## config.mk

```make
export PLATFORM = ihp-sg13g2
export DESIGN_NAME = uart_rx_deserializer
export DESIGN_NICKNAME = d
export VERILOG_FILES = /design/src/rtl/uart_rx_pkg.sv /design/src/rtl/uart_rx_deserializer_sampler.sv /design/src/rtl/uart_rx_deserializer.sv
export SDC_FILE = /design/constraint.sdc
export NUM_CORES = 1
export LEC_CHECK = 0
export BUFFER_PORTS_ARGS = -buffer_cell sg13g2_buf_1
export CAP_MARGIN = 20
export CORE_MARGIN = 24
export CORE_UTILIZATION = 55
export DETAILED_ROUTE_END_ITERATION = 12
export GPL_TIMING_DRIVEN = 0
export PLACE_DENSITY = 0.9
export SYNTH_ARGS = -nofsm -noshare
export SYNTH_HDL_FRONTEND = slang
export SYNTH_HIERARCHICAL = 1
export SYNTH_SLANG_ARGS = --single-unit
export TNS_END_PERCENT = 20
```

## constraint.sdc

```tcl
create_clock -name CLK -period 3.1 [get_ports CLK]
set_input_delay 0.62 -clock CLK [delete_from_list [all_inputs] [get_ports CLK]]
set_output_delay 0.62 -clock CLK [all_outputs]
set_load 0.02 [all_outputs]
```

## src/rtl/uart_rx_pkg.sv

```systemverilog
// uart_rx_pkg: FSM states, sample offsets and parity-type constants shared by the UART receiver (PARITY state only with RX_PARITY_EN)
package uart_rx_pkg;
`ifdef RX_PARITY_EN
    typedef enum logic [2:0] {IDLE, START, DATA, PARITY, STOP} state_t;
`else
    typedef enum logic [2:0] {IDLE, START, DATA, STOP} state_t;
`endif
    localparam logic PAR_EVEN = 1'b0;
    localparam logic PAR_ODD  = 1'b1;
    function automatic int samp_lo(input int prescale);
        return prescale / 2 - 1;
    endfunction
    function automatic int samp_mid(input int prescale);
        return prescale / 2;
    endfunction
    function automatic int samp_hi(input int prescale);
        return prescale / 2 + 1;
    endfunction
endpackage

```

## src/rtl/uart_rx_deserializer_sampler.sv

```systemverilog
// rx_data_sampler: per-bit edge counter with three-point majority vote around mid-bit
module rx_data_sampler
    import uart_rx_pkg::*;
#(
    parameter int PRESCALE = 8
) (
    input  logic clk,
    input  logic rst,
    input  logic rx_in,
    input  logic run,
    output logic sampled_bit,
    output logic sample_done,
    output logic bit_end
);
    localparam int CW = $clog2(PRESCALE);
    localparam logic [CW-1:0] LO   = CW'(samp_lo(PRESCALE));
    localparam logic [CW-1:0] MID  = CW'(samp_mid(PRESCALE));
    localparam logic [CW-1:0] HI   = CW'(samp_hi(PRESCALE));
    localparam logic [CW-1:0] LAST = CW'(PRESCALE - 1);
    logic [CW-1:0] edge_cnt_q, edge_cnt_d;
    logic s_lo_q, s_lo_d, s_mid_q, s_mid_d;
    // Counter follows the frame only while the FSM is active; the third sample is the live line at H+1
    always_comb begin
        bit_end     = edge_cnt_q == LAST;
        sample_done = edge_cnt_q == HI;
        edge_cnt_d  = run ? (bit_end ? '0 : edge_cnt_q + CW'(1)) : '0;
        s_lo_d      = edge_cnt_q == LO ? rx_in : s_lo_q;
        s_mid_d     = edge_cnt_q == MID ? rx_in : s_mid_q;
        sampled_bit = (s_lo_q & s_mid_q) | (s_lo_q & rx_in) | (s_mid_q & rx_in);
    end
    // Counter and sample registers
    always_ff @(posedge clk or posedge rst) begin
        if (rst) begin
            edge_cnt_q <= '0;
            s_lo_q     <= 1'b0;
            s_mid_q    <= 1'b0;
        end else begin
            edge_cnt_q <= edge_cnt_d;
            s_lo_q     <= s_lo_d;
            s_mid_q    <= s_mid_d;
        end
    end
endmodule

```

## src/rtl/uart_rx_deserializer.sv

```systemverilog
// uart_rx_deserializer: oversampling UART receiver, MSB first, registered outputs; RX_PARITY_EN adds a parity bit and Par_Err
module uart_rx_deserializer
    import uart_rx_pkg::*;
#(
    parameter int PRESCALE   = 8,
    parameter int DATA_WIDTH = 8
) (
    input  logic                  CLK,
    input  logic                  RST,
    input  logic                  RX_IN,
    input  logic                  PAR_TYP,
    output logic [DATA_WIDTH-1:0] P_Data,
    output logic                  Data_Valid,
    output logic                  Par_Err,
    output logic                  Stp_Err,
    output logic                  Busy
);
    localparam int BW = DATA_WIDTH > 1 ? $clog2(DATA_WIDTH) : 1;
    localparam logic [BW-1:0] LAST_BIT = BW'(DATA_WIDTH - 1);
`ifdef RX_PARITY_EN
    localparam state_t AFTER_DATA = PARITY;
    logic par_bit_q, par_bit_d;
`else
    localparam state_t AFTER_DATA = STOP;
    logic par_typ_unused;
    assign par_typ_unused = PAR_TYP;
`endif
    state_t state_q, state_d;
    logic [BW-1:0] bit_cnt_q, bit_cnt_d;
    logic [DATA_WIDTH-1:0] shift_q, shift_d, p_data_q, p_data_d;
    logic data_valid_q, data_valid_d, par_err_q, par_err_d, stp_err_q, stp_err_d, busy_q, busy_d;
    logic par_bad, sampled_bit, sample_done, bit_end;

    rx_data_sampler #(.PRESCALE(PRESCALE)) u_sampler (
        .clk         (CLK),
        .rst         (RST),
        .rx_in       (RX_IN),
        .run         (state_d != IDLE),
        .sampled_bit (sampled_bit),
        .sample_done (sample_done),
        .bit_end     (bit_end)
    );

    // Frame FSM; STOP returns to IDLE at the decision point so a following start edge costs no cycles
    always_comb begin
        state_d      = state_q;
        bit_cnt_d    = bit_cnt_q;
        shift_d      = shift_q;
        p_data_d     = p_data_q;
        data_valid_d = 1'b0;
        par_err_d    = 1'b0;
        stp_err_d    = 1'b0;
`ifdef RX_PARITY_EN
        par_bit_d    = par_bit_q;
        par_bad      = (^shift_q ^ (PAR_TYP == PAR_ODD)) != par_bit_q;
`else
        par_bad      = 1'b0;
`endif
        case (state_q)
            IDLE: state_d = RX_IN ? IDLE : START;
            START: begin
                bit_cnt_d = '0;
                if (sample_done && sampled_bit) state_d = IDLE;
                else if (bit_end) state_d = DATA;
            end
            DATA: begin
                if (sample_done) shift_d = {shift_q[DATA_WIDTH-2:0], sampled_bit};
                if (bit_end) begin
                    bit_cnt_d = bit_cnt_q + BW'(1);
                    if (bit_cnt_q == LAST_BIT) state_d = AFTER_DATA;
                end
            end
`ifdef RX_PARITY_EN
            PARITY: begin
                if (sample_done) par_bit_d = sampled_bit;
                if (bit_end) state_d = STOP;
            end
`endif
            STOP: if (sample_done) begin
                state_d      = IDLE;
                stp_err_d    = !sampled_bit;
                par_err_d    = par_bad;
                data_valid_d = sampled_bit && !par_bad;
                p_data_d     = data_valid_d ? shift_q : p_data_q;
            end
            default: state_d = IDLE;
        endcase
        busy_d = state_d != IDLE;
    end

    // State, datapath and output registers
    always_ff @(posedge CLK or posedge RST) begin
        if (RST) begin
            state_q      <= IDLE;
            bit_cnt_q    <= '0;
            shift_q      <= '0;
            p_data_q     <= '0;
            data_valid_q <= 1'b0;
            par_err_q    <= 1'b0;
            stp_err_q    <= 1'b0;
            busy_q       <= 1'b0;
`ifdef RX_PARITY_EN
            par_bit_q    <= 1'b0;
`endif
        end else begin
            state_q      <= state_d;
            bit_cnt_q    <= bit_cnt_d;
            shift_q      <= shift_d;
            p_data_q     <= p_data_d;
            data_valid_q <= data_valid_d;
            par_err_q    <= par_err_d;
            stp_err_q    <= stp_err_d;
            busy_q       <= busy_d;
`ifdef RX_PARITY_EN
            par_bit_q    <= par_bit_d;
`endif
        end
    end

    assign P_Data     = p_data_q;
    assign Data_Valid = data_valid_q;
    assign Par_Err    = par_err_q;
    assign Stp_Err    = stp_err_q;
    assign Busy       = busy_q;
endmodule

```

## ihp-sg13g2_excerpts/config.mk

```make
# Some lines of ihp-sg13g2/config.mk
# The design's config.mk overrides what is set with ?=.
export DONT_USE_CELLS += \
sg13g2_lgcp_1 \
sg13g2_sighold \
sg13g2_slgcp_1 \
sg13g2_dfrbp_2
export CORE_MARGIN ?= 17.5
export PLACE_DENSITY ?= 0.65
export MIN_ROUTING_LAYER    ?= Metal2
export MAX_ROUTING_LAYER    ?= Metal5
```

## ihp-sg13g2_excerpts/tech.lef

```lef
# Some lines of ihp-sg13g2/lef/sg13g2_tech.lef
LAYER Metal1
  TYPE ROUTING ;
  DIRECTION HORIZONTAL ;
  PITCH 0.42 ;
  WIDTH 0.16 ;
END Metal1
LAYER Metal2
  TYPE ROUTING ;
  DIRECTION VERTICAL ;
  PITCH 0.48 ;
  WIDTH 0.20 ;
END Metal2
LAYER Metal3
  TYPE ROUTING ;
  DIRECTION HORIZONTAL ;
  PITCH 0.42 ;
  WIDTH 0.20 ;
END Metal3
LAYER Metal4
  TYPE ROUTING ;
  DIRECTION VERTICAL ;
  PITCH 0.48 ;
  WIDTH 0.20 ;
END Metal4
LAYER Metal5
  TYPE ROUTING ;
  DIRECTION HORIZONTAL ;
  PITCH 0.42 ;
  WIDTH 0.20 ;
END Metal5
# Some lines of ihp-sg13g2/lef/sg13g2_stdcell.lef
SITE CoreSite
  CLASS CORE ;
  SIZE 0.48 BY 3.78 ;
END CoreSite
```

## ihp-sg13g2_excerpts/setRC.tcl

```tcl
# Some lines of ihp-sg13g2/setRC.tcl
# kohm/um and pF/um, for estimates until the routed wires are extracted.
set_layer_rc -layer Metal2 -resistance 2.53519E-03 -capacitance 1.69121E-04
set_layer_rc -layer Metal3 -resistance 1.54329E-03 -capacitance 1.82832E-04
set_layer_rc -layer Metal4 -resistance 6.31424E-04 -capacitance 1.66454E-04
set_layer_rc -layer Metal5 -resistance 6.84051E-04 -capacitance 8.57431E-05
set_wire_rc -signal -resistance 2.07259E-03 -capacitance 1.73072E-04
set_wire_rc -clock -resistance 2.48603E-03 -capacitance 1.44812E-04
```

## ihp-sg13g2_excerpts/cells.lib

```liberty
/* An excerpt, not the whole library; the values are those that the flow read. Cells: for some kinds
   of gate, the type with the most total area after synthesis of run 1. It also covers part of the
   worst setup path after synthesis of run 1. Delay tables are given for some arcs of that path.
   Other cells, attributes and tables are omitted. */
/* ihp-sg13g2/lib/sg13g2_stdcell_typ_1p20V_25C.lib */
library (sg13g2_stdcell_typ_1p20V_25C) {
  delay_model : table_lookup;
  capacitive_load_unit (1,pf);
  leakage_power_unit : "1pW";
  time_unit : "1ns";
  voltage_unit : "1V";
  nom_temperature : 25;
  nom_voltage : 1.2;
  operating_conditions (sg13g2_stdcell_typ_1p20V_25C) {
    process : 1;
    temperature : 25;
    voltage : 1.2;
  }
  lu_table_template (TIMING_DELAY_7x7ds1) {
    variable_1 : input_net_transition;
    variable_2 : total_output_net_capacitance;
  }
  cell (sg13g2_a21oi_1) {
    area : 9.072;
    pin (Y) {
      direction : "output";
      function : "!((A1*A2)+B1)";
      timing () {
        related_pin : "A1";
        timing_sense : negative_unate;
        timing_type : combinational;
        cell_fall (TIMING_DELAY_7x7ds1) {
          index_1 ("0.0186, 0.0966, 0.174, 0.3294, 0.6408, 1.263, 2.5074");
          index_2 ("0.001, 0.0234, 0.039, 0.0648, 0.108, 0.18, 0.3");
          values ( \
            "0.0394872, 0.134277, 0.198303, 0.303911, 0.480465, 0.77393, 1.26324", \
            "0.0686326, 0.176287, 0.240891, 0.346468, 0.522885, 0.816986, 1.30587", \
            "0.0868663, 0.213236, 0.281434, 0.38842, 0.564757, 0.85844, 1.34795", \
            "0.112125, 0.271752, 0.351187, 0.467424, 0.647851, 0.941855, 1.43065", \
            "0.147382, 0.359059, 0.459309, 0.598676, 0.801644, 1.10879, 1.59943", \
            "0.194549, 0.483526, 0.615471, 0.796653, 1.04631, 1.40214, 1.92879", \
            "0.256659, 0.649864, 0.832757, 1.07519, 1.40579, 1.85542, 2.48437" \
          );
        }
      }
    }
    pin (A1) {
      direction : "input";
      capacitance : 0.00301392;
    }
    pin (A2) {
      direction : "input";
      capacitance : 0.00304949;
    }
    pin (B1) {
      direction : "input";
      capacitance : 0.00287829;
    }
  }
  cell (sg13g2_and3_1) {
    area : 12.7008;
    cell_leakage_power : 146.662;
    pin (X) {
      direction : "output";
      function : "(A*B*C)";
    }
    pin (A) {
      direction : "input";
      capacitance : 0.00253572;
    }
    pin (B) {
      direction : "input";
      capacitance : 0.00251441;
    }
    pin (C) {
      direction : "input";
      capacitance : 0.00252248;
    }
  }
  cell (sg13g2_dfrbpq_1) {
    area : 48.9888;
    cell_leakage_power : 510.516;
    pin (Q) {
      direction : "output";
      function : "IQ";
    }
    pin (CLK) {
      direction : "input";
      capacitance : 0.00276968;
    }
    pin (D) {
      direction : "input";
      capacitance : 0.00141962;
    }
    pin (RESET_B) {
      direction : "input";
      capacitance : 0.00508666;
    }
    ff (IQ,IQN) {
      clear : "RESET_B'";
      clocked_on : "CLK";
      next_state : "D";
    }
  }
  cell (sg13g2_mux2_1) {
    area : 18.144;
    cell_leakage_power : 246.339;
    pin (X) {
      direction : "output";
      function : "(!S*A0)+(S*A1)";
    }
    pin (A0) {
      direction : "input";
      capacitance : 0.00278055;
    }
    pin (A1) {
      direction : "input";
      capacitance : 0.00288461;
    }
    pin (S) {
      direction : "input";
      capacitance : 0.00505031;
    }
  }
  cell (sg13g2_nand3_1) {
    area : 9.072;
    cell_leakage_power : 87.1848;
    pin (Y) {
      direction : "output";
      function : "!(A*B*C)";
    }
    pin (A) {
      direction : "input";
      capacitance : 0.00287977;
    }
    pin (B) {
      direction : "input";
      capacitance : 0.00300949;
    }
    pin (C) {
      direction : "input";
      capacitance : 0.00297917;
    }
  }
  cell (sg13g2_nor2_1) {
    area : 7.2576;
    pin (Y) {
      direction : "output";
      function : "!(A+B)";
      timing () {
        related_pin : "B";
        timing_sense : negative_unate;
        timing_type : combinational;
        cell_rise (TIMING_DELAY_7x7ds1) {
          index_1 ("0.0186, 0.0966, 0.174, 0.3294, 0.6408, 1.263, 2.5074");
          index_2 ("0.001, 0.0234, 0.039, 0.0648, 0.108, 0.18, 0.3");
          values ( \
            "0.0354437, 0.167884, 0.257977, 0.406183, 0.654438, 1.06774, 1.75696", \
            "0.0583183, 0.203188, 0.293381, 0.442158, 0.690831, 1.10461, 1.79402", \
            "0.0706742, 0.236449, 0.327929, 0.476635, 0.725244, 1.14, 1.82824", \
            "0.0875366, 0.294866, 0.395804, 0.54924, 0.798443, 1.21217, 1.90141", \
            "0.110238, 0.382659, 0.507416, 0.682432, 0.944948, 1.36212, 2.05097", \
            "0.139966, 0.503209, 0.664244, 0.885028, 1.19355, 1.64636, 2.34522", \
            "0.178398, 0.659607, 0.878351, 1.16965, 1.5666, 2.11326, 2.89652" \
          );
        }
      }
    }
    pin (A) {
      direction : "input";
      capacitance : 0.00304068;
    }
    pin (B) {
      direction : "input";
      capacitance : 0.00291906;
    }
  }
}
```

# Cells and area after synthesis of run 1, for the excerpt's cell types
# cell_type count area_um2
set synth_cell_usage {}
lappend synth_cell_usage {dfrbpq_1 29 1420.7}
lappend synth_cell_usage {mux2_1 21 381.0}
lappend synth_cell_usage {nand3_1 5 45.4}
lappend synth_cell_usage {and3_1 3 38.1}
lappend synth_cell_usage {a21oi_1 4 36.3}
lappend synth_cell_usage {nor2_1 5 36.3}
lappend synth_cell_usage {{types not in the excerpt (23)} 38 379.1}
lappend synth_cell_usage {total 105 2336.9}

# Worst setup path after synthesis of run 1, arc by arc
# Ideal clock, no wire load.
dict set report synth_launch {
  kind {input to register}
  port_arrival_ns 0.6200
}
# cell_type pins edges input_transition_ns fanout output_load_pF cell_delay_ns
set synth_path_arcs {}
lappend synth_path_arcs {a21oi_1 A1->Y rise->fall 0.0000 1 0.0028 0.0401}
lappend synth_path_arcs {nor2_1 B->Y fall->rise 0.0405 6 0.0184 0.1472}
lappend synth_path_arcs {nand4_1 C->Y rise->fall 0.1682 1 0.0036 0.1430}
lappend synth_path_arcs {buf_4 A->X fall->fall 0.0890 9 0.0428 0.1256}
lappend synth_path_arcs {mux2_1 S->X fall->rise 0.0485 1 0.0014 0.1296}
dict set report synth_path_end {
  t_arrival_ns 1.2055
  required_time_ns 2.9812
  setup_slack_ns 1.7758
}

==> results of run 1 <==
[placed cells by master, fill, tap and decap left out, drive strengths merged]
cell,instances
nor2,6
inv,9
xor2,1
nand3b,1
nor2b,2
tielo,1
or3,1
nand2,4
a21oi,4
xnor2,1
buf,33
o21ai,4
mux2,21
nor3,2
nand3,5
a22oi,2
nand2b,2
dfrbpq,29
and3,3
nand4,2
and2,3
[final cells by class]
| type | instances | area share (%) |
|---|---|---|
| sequential | 29 | 55.2 |
| multi-input combinational | 64 | 31.3 |
| timing repair buffer | 19 | 5.36 |
| clock buffer | 9 | 3.17 |
| buffer | 5 | 2.68 |
| inverter | 6 | 1.34 |
| clock inverter | 3 | 0.635 |
| tie | 1 | 0.282 |
[worst max path at each step]
stage | slack (ns) | end | cells after the start
2_1_floorplan | 1.78 | P_Data[0] | 5
3_3_place_gp | 1.53 | P_Data[1] | 6
3_5_place_dp | 1.32 | P_Data[1] | 7
4_1_cts | 1.57 | P_Data[1] | 7
5_1_grt | 1.49 | P_Data[0] | 7
6_report | 1.56 | P_Data[3] | 7
[kinds of logic after synthesis]
logic type | after synthesis | synth area share (%)
mux | 21 | 16.3
buf+inv | 11 | 4.43
simple gates | 31 | 12.9
compound gates | 10 | 4.03
flops | 29 | 60.8
xor+xnor | 2 | 1.24
other cells | 1 | 0.311
[critical path: stages]
cell     delay, ns
buf_1         0.11
a21oi_1       0.09
nor2_1        0.22
nand4_1       0.16
buf_4         0.11
buf_1         0.17
mux2_1        0.17
[stage by stage]
| step | setup slack, ns | instances |
|---|---|---|
| floorplan | 1.78 | 105 |
| global placement | 1.53 | 118 |
| detailed placement | 1.32 | 124 |
| CTS | 1.57 | 136 |
| global route | 1.49 | 136 |
| finish | 1.56 | 136 |
[registers in the layout, summed over array words and instances (netlist names)]
| signal | cells |
|---|---|
| P_Data | 8 |
| u_sampler/edge_cnt_q | 3 |
| Data_Valid | 1 |
| shift_q | 8 |
| Busy | 1 |
| u_sampler/s_mid_q | 1 |
| bit_cnt_q | 3 |
| state_q | 2 |
| Stp_Err | 1 |
| u_sampler/s_lo_q | 1 |
[metal layers]
layer   up-vias  wire length (um)  global-route usage [%]  part of all wire [%]
Metal3        7              1470                    6.22                    44
Metal5        -                 0                       0                     0
Metal1      443                 -                       -                     -
Metal2      368              1840                    10.8                    55
Metal4        0                24                       0                  0.72
[power groups by stage]
stage	clock [mW]	sequential, mW	combinational [mW]
global placement	0	0.637	0.201
global route	0.162	0.637	0.239
detailed placement	0	0.640	0.215
finish	0.143	0.632	0.216
floorplan	0	0.639	0.166
CTS	0.146	0.632	0.217
==> key figures, run 1 <==
Clocking
  • Worst-path clk slew: 0.05 ns
  • Root Buffer: buf_2
  • CTS resizes: 0
  • Worst skew pair latency: 0.23 ns
  • CTS Buf Count: 9
  • Clk buf depth: 2
  • CTS tree: built
  • Post-CTS Setup Bufs: 0
  • Htree depth: 3
  • Hold Buf Count CTS: 0
  • Clock sinks: 29

Placed design
  • IO Port Bufs: 13
  • Dpl cell area: 0.00247 mm^2
  • Placer Congestion: 0.513
  • Post-DP HPWL: 2.56 mm

Cells and area
  • P&R area growth vs syn: 10.1%
  • Diodes inserted: 0
  • Sequential standard cell area: 0.00142 mm^2
  • Utilization after layout: 65.6%
  • Filler cells: 187
  • Layout cell share with drive strength beyond 1: 13.2%
  • Net count, final: 139
  • Area occupied by multi-input gates: 806 um^2
  • Fin area: 0.00257 mm^2

Setup path
  • RR Startpoint: u_sampler/s_mid_q
  • Reg2reg path depth: 6
  • Crit path kind: in -> reg
  • Crit path required time: 3.21 ns
  • RR Endpoint: P_Data[3]
  • Startpoint class of the critical path: input pin
  • Worst setup path start: RX_IN
  • Max FO, Critical Path: 8
  • CP arrival: 1.65 ns
  • Reg-to-reg slack, setup: 1.87 ns
  • Crit path capture type: flip-flop

Synthesis
  • Syn nets: 109
  • Cell area after synthesis: 0.00234 mm^2
  • Synth warn: 4
  • Yosys reg bits: 29
  • Share of the synthesized area in the top cell type: 60.8%
  • Cell with the most instances after synthesis: dfrbpq_1
  • Synth Flop Type: dfrbpq_1
  • Synth area leader: dfrbpq_1
  • Sequential cell area fraction in the yosys report: 60.8%
  • Synth top cells by count: dfrbpq_1 (29), mux2_1 (21), inv_1 (5), nand3_1 (5), nor2_1 (5)
  • Syn Area/Cell: 22.3 um^2
  • Most area-consuming cells after synthesis: dfrbpq_1 (61%), mux2_1 (16%), nand3_1 (1.9%), and3_1 (1.6%), a21oi_1 (1.6%)
  • Post-Synthesis Cells: 105
  • Library cells used by synthesis: 29

Floorplan
  • Well Taps: 0
  • I/O pin count: 16
  • Initial Utilization: 59.6%
  • DIE AREA: 0.0128 mm^2
  • Cell Rows: 16
  • CORE AREA: 0.00392 mm^2
  • Die H: 113 um
  • Die X: 113 um

STA
  • Pins over their fanout limit: 0
  • Max-slew headroom: 90.0%
  • Slew Viols, Final: 0
  • Fin. Hold Viols: 0
  • Slew at the pin closest to its max-slew limit: 0.252 ns
  • Fmax: 648 MHz
  • Clock skew: 0.00835 ns
  • Worst hold slack: 0.318 ns
  • Tmin final: 1.54 ns
  • Final Cycle Share: 49.8%
  • RSZ-0062 raised after global routing: false
  • Number of setup violations in the final report: 0
  • Setup_tns: 0 ns

Power
  • Seq pwr share: 63.8%
  • Combinational power share: 21.8%
  • Design Power: 0.991 mW
  • Peak VDD IR: 3.70 mV
  • Clock power share: 14.4%
  • Leakage: 98.4 nW
  • Int Pwr: 0.769 mW
  • Sw frac: 22.4%
  • Pwr Density: 385 mW/mm^2
  • P_sw: 0.222 mW

Global routing
  • First-pass GRT wire length: 5.53 mm
  • Largest net degree at the start of global routing: 9
  • Vias in the first global route: 909
  • Initial antenna violation count: 0
  • GRT Overall Usage: 4.11%
  • Total gr overflow: 0

Worst hold path
  • Worst hold path startpoint: P_Data[7]
  • Hold Crit Depth: 1
  • Worst Hold End: P_Data[7]
  • Worst min-delay path class: reg -> reg

Outcome
  • Status: completed

Detailed routing
  • Routed vias: 818
  • Routed Antenna Nets: 0
  • DR WL/cell: 24.5 um
  • Initial DRC count: 35
  • DRC errors left: 0
  • Via density: 6.01
  • Drt total wl: 3.33 mm
  • DR pass1 iterations: 4

Flow run
  • Max_cap viols: 0
Power figures use the tool's default switching activity.
==> run 2, diff against run 1 <==
CORE_UTILIZATION = 50   (was 55)
PLACE_DENSITY = 0.86   (was 0.9)
clock period = 1.2 ns   (was 3.1 ns; I/O delays follow)
==> run 2 against run 1 <==
Compared with the run above:
- total power rose to 2.6 times the previous value
- final cell count up 0.74%
- critical path type is now reg -> reg
- routed wire length is 2.3% lower
- final area is 0.63% higher
- sequential share of layout area is 0.28 points lower
==> key figures, run 2 (synthesized netlist as in run 1, its figures left out) <==
Setup path
  • Crit path required time: 1.31 ns (-1.90 ns)
  • CP arrival: 1.21 ns (-0.44 ns)
  • Crit path kind: reg -> reg
  • Reg2reg path depth: 6 (unchanged)
  • Reg-to-reg slack, setup: 0.1 ns (-1.77 ns)
  • Crit path capture type: flip-flop
  • RR Endpoint: P_Data[5]
  • Max FO, Critical Path: 8 (unchanged)
  • Startpoint class of the critical path: flip-flop
  • RR Startpoint: u_sampler/edge_cnt_q[2]

Detailed routing
  • Initial DRC count: 71 (+100%)
  • DRC errors left: 0 (unchanged)
  • DR WL/cell: 23.8 um (-3.0%)
  • Routed vias: 819 (+0.12%)
  • Routed Antenna Nets: 0 (unchanged)
  • Drt total wl: 3.26 mm (-2.3%)
  • Via density: 5.98 (-0.61%)
  • DR pass1 iterations: 4 (unchanged)

Cells and area
  • Commonest non-fill, non-tap cell in the layout: dfrbpq_1
  • Fin area: 0.00259 mm^2 (+0.63%)
  • Most frequent cells in the layout: dfrbpq_1 (28), mux2_1 (21), buf_1 (20)
  • P&R area growth vs syn: 10.8%
  • Layout cell share with drive strength beyond 1: 16.1% (+2.8 points)
  • Diodes inserted: 0 (unchanged)
  • Net count, final: 140 (+0.72%)

Placed design
  • Dpl cell area: 0.00247 mm^2 (unchanged)
  • IO Port Bufs: 13 (unchanged)
  • Post-DP HPWL: 2.46 mm (-4.1%)
  • Placer Congestion: 0.496 (-3.3%)

Floorplan
  • Cell Rows: 17 (+1)
  • Die H: 116 um (+2.8%)
  • CORE AREA: 0.00438 mm^2 (+12%)
  • Initial Utilization: 53.4% (-6.3 points)
  • Die X: 116 um (+2.8%)
  • Well Taps: 0 (unchanged)
  • I/O pin count: 16 (unchanged)
  • DIE AREA: 0.0135 mm^2 (+5.7%)

Clocking
  • Worst skew pair latency: 0.23 ns (about the same)
  • Hold Buf Count CTS: 0 (unchanged)
  • Root Buffer: buf_2
  • Htree depth: 3 (unchanged)
  • Worst-path clk slew: 0.05 ns (about the same)
  • Clock sinks: 29 (unchanged)
  • CTS Buf Count: 9 (unchanged)
  • CTS tree: built
  • Clk buf depth: 2 (unchanged)

Global routing
  • GRT Overall Usage: 3.68% (-0.43 points)
  • Total gr overflow: 0 (unchanged)
  • Initial antenna violation count: 0 (unchanged)
  • Largest net degree at the start of global routing: 9 (unchanged)
  • First-pass GRT wire length: 5.42 mm (-2.0%)
  • Vias in the first global route: 866 (-4.7%)

Worst hold path
  • Worst min-delay path class: in -> reg
  • Worst Hold End: u_sampler/s_lo_q
  • Worst hold path startpoint: RX_IN
  • Hold Crit Depth: 2 (+1)

STA
  • Slew Viols, Final: 0 (unchanged)
  • Slew at the pin closest to its max-slew limit: 0.239 ns (-0.0127 ns)
  • Fin. Hold Viols: 0 (unchanged)
  • Max-slew headroom: 90.5% (+0.51 points)
  • Setup_tns: 0 ns (unchanged)
  • Pins over their fanout limit: 0 (unchanged)
  • Final Cycle Share: 91.8%
  • Number of setup violations in the final report: 0 (unchanged)
  • Clock skew: 0.00753 ns (-0.000821 ns)
  • Fmax: 907 MHz
  • Tmin final: 1.10 ns
  • RSZ-0062 raised after global routing: false

Flow run
  • Max_cap viols: 0 (unchanged)

Power
  • Leakage: 125 nW (+27%)
  • Peak VDD IR: 8.84 mV (+140%)
  • Pwr Density: 992 mW/mm^2 (+160%)
  • Design Power: 2.57 mW (+160%)

Outcome
  • Status: completed
[run 2: how the worst max path moves through the flow]
stage / endpoint / startpoint / cells after the start / slack, ns
detailed placement: P_Data[5] / RX_IN / 7 / -0.21
finish: P_Data[5] / u_sampler/edge_cnt_q[2] / 6 / 0.1
CTS: P_Data[5] / u_sampler/edge_cnt_q[2] / 6 / 0.02
global route: u_sampler/edge_cnt_q[0] / state_q[1] / 7 / 0.008
global placement: P_Data[1] / RX_IN / 6 / 0.01
floorplan: shift_q[0] / u_sampler/edge_cnt_q[2] / 5 / 0.20
[run 2: power breakdown]
group	internal [mW]	switching, mW	total [mW]
Combinational	0.290	0.275	0.566
Sequential	1.55	0.0822	1.64
Clock	0.154	0.213	0.367
Total	2.00	0.571	2.57
[run 2: final cells by class]
class	count	area [um^2]
fillers	224	1790
flip-flops and latches	29	1420
multi-input cells	64	811
repair buffers	20	147
clock buffers	9	81.6
plain buffers	5	68.9
inverters	6	34.5
clock inverters	3	16.3
tie cells	1	7.26
[run 2: metal layers]
| metal | wire, um | share of wire, % | global-route usage [%] |
|---|---|---|---|
| Metal3 | 1410 | 43 | 5.62 |
| Metal5 | 0 | 0 | 0 |
| Metal2 | 1810 | 56 | 9.56 |
| Metal4 | 31 | 0.95 | 0 |
[run 2: critical path: stages (launching register included)]
cell      delay (ns)
dfrbpq_2        0.21
nor2b_2         0.12
and2_2          0.15
nand4_1         0.10
buf_4           0.11
buf_2           0.13
mux2_1          0.16
[run 2: timing repair]
| item | CTS | global route |
|---|---|---|
| endpoints found under the setup margin | 7 | 17 |
| setup buffers | 0 | 1 |
| resized for setup | 2 | 2 |
| endpoints found under the hold margin | 0 | 0 |
| pin swaps | 0 | 1 |
[run 2: through the flow]
step | util, % | worst slack [ns] | hold WS (ns) | std cells
2_1_floorplan | - | 0.199 | 0.280 | 105
3_3_place_gp | 55.5 | 0.0134 | 0.301 | 118
3_5_place_dp | 56.5 | -0.215 | 0.309 | 124
4_1_cts | 58.9 | 0.0165 | 0.266 | 136
5_1_grt | 59.1 | 0.00809 | 0.261 | 137
6_report | 59.1 | 0.0979 | 0.273 | 137
==> run 3, diff against run 2 <==
CAP_MARGIN = not set   (was 20)
CORE_UTILIZATION = 30   (was 50)
PLACE_DENSITY = 0.6   (was 0.86)
==> run 3 against run 2 <==
Compared with the run above:
- final area up 1.8%
- register-to-register slack about the same
- highest routed layer unchanged
- sequential power about the same
==> key figures, run 3 (synthesized netlist as in run 1, its figures left out) <==
Detailed routing
  • DR WL/cell: 25.0 um (+5.2%)
  • Via density: 6.10 (+2.0%)
  • Routed Antenna Nets: 0 (unchanged)
  • Routed vias: 829 (+1.2%)
  • Initial DRC count: 34 (-52%)
  • Drt total wl: 3.40 mm (+4.5%)
  • DRC errors left: 0 (unchanged)
  • DR pass1 iterations: 4 (unchanged)

Global routing
  • First-pass GRT wire length: 5.61 mm (+3.4%)
  • GRT Overall Usage: 2.81% (-0.87 points)
  • Total gr overflow: 0 (unchanged)
  • Largest net degree at the start of global routing: 9 (unchanged)
  • Initial antenna violation count: 0 (unchanged)
  • Vias in the first global route: 878 (+1.4%)

Power
  • Leakage: 306 nW (+140%)
  • Design Power: 2.71 mW (+5.6%)
  • Peak VDD IR: 5.71 mV (-35%)
  • Pwr Density: 1030 mW/mm^2 (+3.8%)

Flow run
  • Max_cap viols: 0 (unchanged)

Worst hold path
  • Worst Hold End: u_sampler/s_mid_q
  • Worst min-delay path class: in -> reg
  • Hold Crit Depth: 2 (unchanged)
  • Worst hold path startpoint: RX_IN

Floorplan
  • Initial Utilization: 32.0% (-21 points)
  • DIE AREA: 0.0186 mm^2 (+37%)
  • Die X: 136 um (+17%)
  • CORE AREA: 0.00730 mm^2 (+67%)
  • Die H: 136 um (+17%)
  • Well Taps: 0 (unchanged)
  • Cell Rows: 22 (+5)
  • I/O pin count: 16 (unchanged)

Placed design
  • Pre-CTS setup slack: -0.219 ns (-0.00459 ns)
  • Dpl cell area: 0.00247 mm^2 (unchanged)
  • Post-DP HPWL: 2.58 mm (+4.8%)
  • Placer Congestion: 0.472 (-4.7%)
  • IO Port Bufs: 13 (unchanged)

STA
  • Worst hold slack: 0.292 ns (+0.0194 ns)
  • Slew Viols, Final: 0 (unchanged)
  • Tmin final: 1.11 ns (+0.00353 ns)
  • Max-slew headroom: 90.6% (+0.13 points)
  • Final worst setup slack: 0.0943 ns (-0.00353 ns)
  • Final Cycle Share: 92.1% (+0.29 points)
  • Fmax: 904 MHz (-0.32%)
  • RSZ-0062 raised after global routing: false
  • Number of setup violations in the final report: 0 (unchanged)
  • Pins over their fanout limit: 0 (unchanged)
  • Fin. Hold Viols: 0 (unchanged)
  • Clock skew: 0.00360 ns (-0.00393 ns)
  • Slew at the pin closest to its max-slew limit: 0.236 ns (-0.00334 ns)

Cells and area
  • Net count, final: 139 (-0.71%)
  • Diodes inserted: 0 (unchanged)
  • Commonest non-fill, non-tap cell in the layout: dfrbpq_1
  • Most frequent cells in the layout: dfrbpq_1 (29), mux2_1 (21), buf_1 (19)
  • P&R area growth vs syn: 12.7%
  • Utilization after layout: 36.1% (-23 points)
  • Layout cell share with drive strength beyond 1: 15.4% (-0.62 points)
  • Fin area: 0.00263 mm^2 (+1.8%)

Clocking
  • Htree depth: 3 (unchanged)
  • Worst-path clk slew: 0.04 ns (about the same)
  • CTS tree: built
  • Root Buffer: buf_4
  • Clock sinks: 29 (unchanged)
  • CTS Buf Count: 9 (unchanged)
  • Post-CTS Setup Bufs: 0 (unchanged)
  • Worst skew pair latency: 0.21 ns (-0.02 ns)
  • Clk buf depth: 2 (unchanged)

Setup path
  • Max FO, Critical Path: 8 (unchanged)
  • Reg2reg path depth: 5 (-1)
  • Startpoint class of the critical path: input pin
  • Crit-path cells: buf_1, inv_1, buf_1, buf_1, buf_1
  • CP bufs+invs: 5 (+3)
  • Top delay family on crit path: buffers and inverters
  • Crit path kind: in -> async
  • Crit path capture type: asynchronous set/reset pin
  • Reg-to-reg slack, setup: 0.10 ns (about the same)
  • Crit path required time: 1.24 ns (-0.07 ns)
  • RR Endpoint: shift_q[7]
  • CP arrival: 1.14 ns (-0.07 ns)
  • Crit-path most repeated cell: buf_1
  • RR Startpoint: u_sampler/edge_cnt_q[2]
  • Crit path largest cell delay: 0.26 ns (+0.05 ns)
  • Worst path slowest cell: buf_1

Outcome
  • Status: completed
[run 3: final cells by class]
type | instances | area (um^2)
Inverter | 6 | 34.5
Sequential cell | 29 | 1420
Tie cell | 1 | 7.26
Buffer | 5 | 68.9
Clock inverter | 3 | 16.3
Multi-Input combinational cell | 64 | 811
Clock buffer | 9 | 131
Fill cell | 452 | 4670
Timing Repair Buffer | 19 | 145
[run 3: power breakdown]
part | total, mW | switching, mW | internal, mW
clock | 0.511 | 0.230 | 0.281
combinational | 0.567 | 0.279 | 0.288
sequential | 1.64 | 0.0794 | 1.56
total | 2.71 | 0.588 | 2.13
[run 3: worst max path at each step]
stage	slack (ns)	startpoint	cells after the start	to
detailed placement	-0.22	RX_IN	7	P_Data[4]
CTS	0.03	u_sampler/edge_cnt_q[2]	6	P_Data[4]
floorplan	0.20	u_sampler/edge_cnt_q[2]	5	shift_q[0]
global placement	-0.01	RX_IN	6	P_Data[1]
finish	0.09	RST	5	P_Data[2]
global route	0.009	RST	5	Data_Valid
[run 3: per-stage QoR]
stage / std cells / setup TNS, ns
2_1_floorplan: 105 / 0
3_3_place_gp: 118 / -0.0853
3_5_place_dp: 124 / -2.78
4_1_cts: 136 / 0
5_1_grt: 136 / 0
6_report: 136 / 0
[run 3: what timing repair did]
action,CTS,global route
hold endpoints to repair,0,0
setup endpoints to repair,7,15
pin swaps,0,0
hold buffers,0,0
resized for setup,2,2
[run 3: routing by layer]
| metal | wire (um) | track usage (%) |
|---|---|---|
| Metal2 | 1790 | 6.82 |
| Metal3 | 1590 | 4.66 |
| Metal4 | 27 | 0 |
| Metal5 | 0 | 0 |
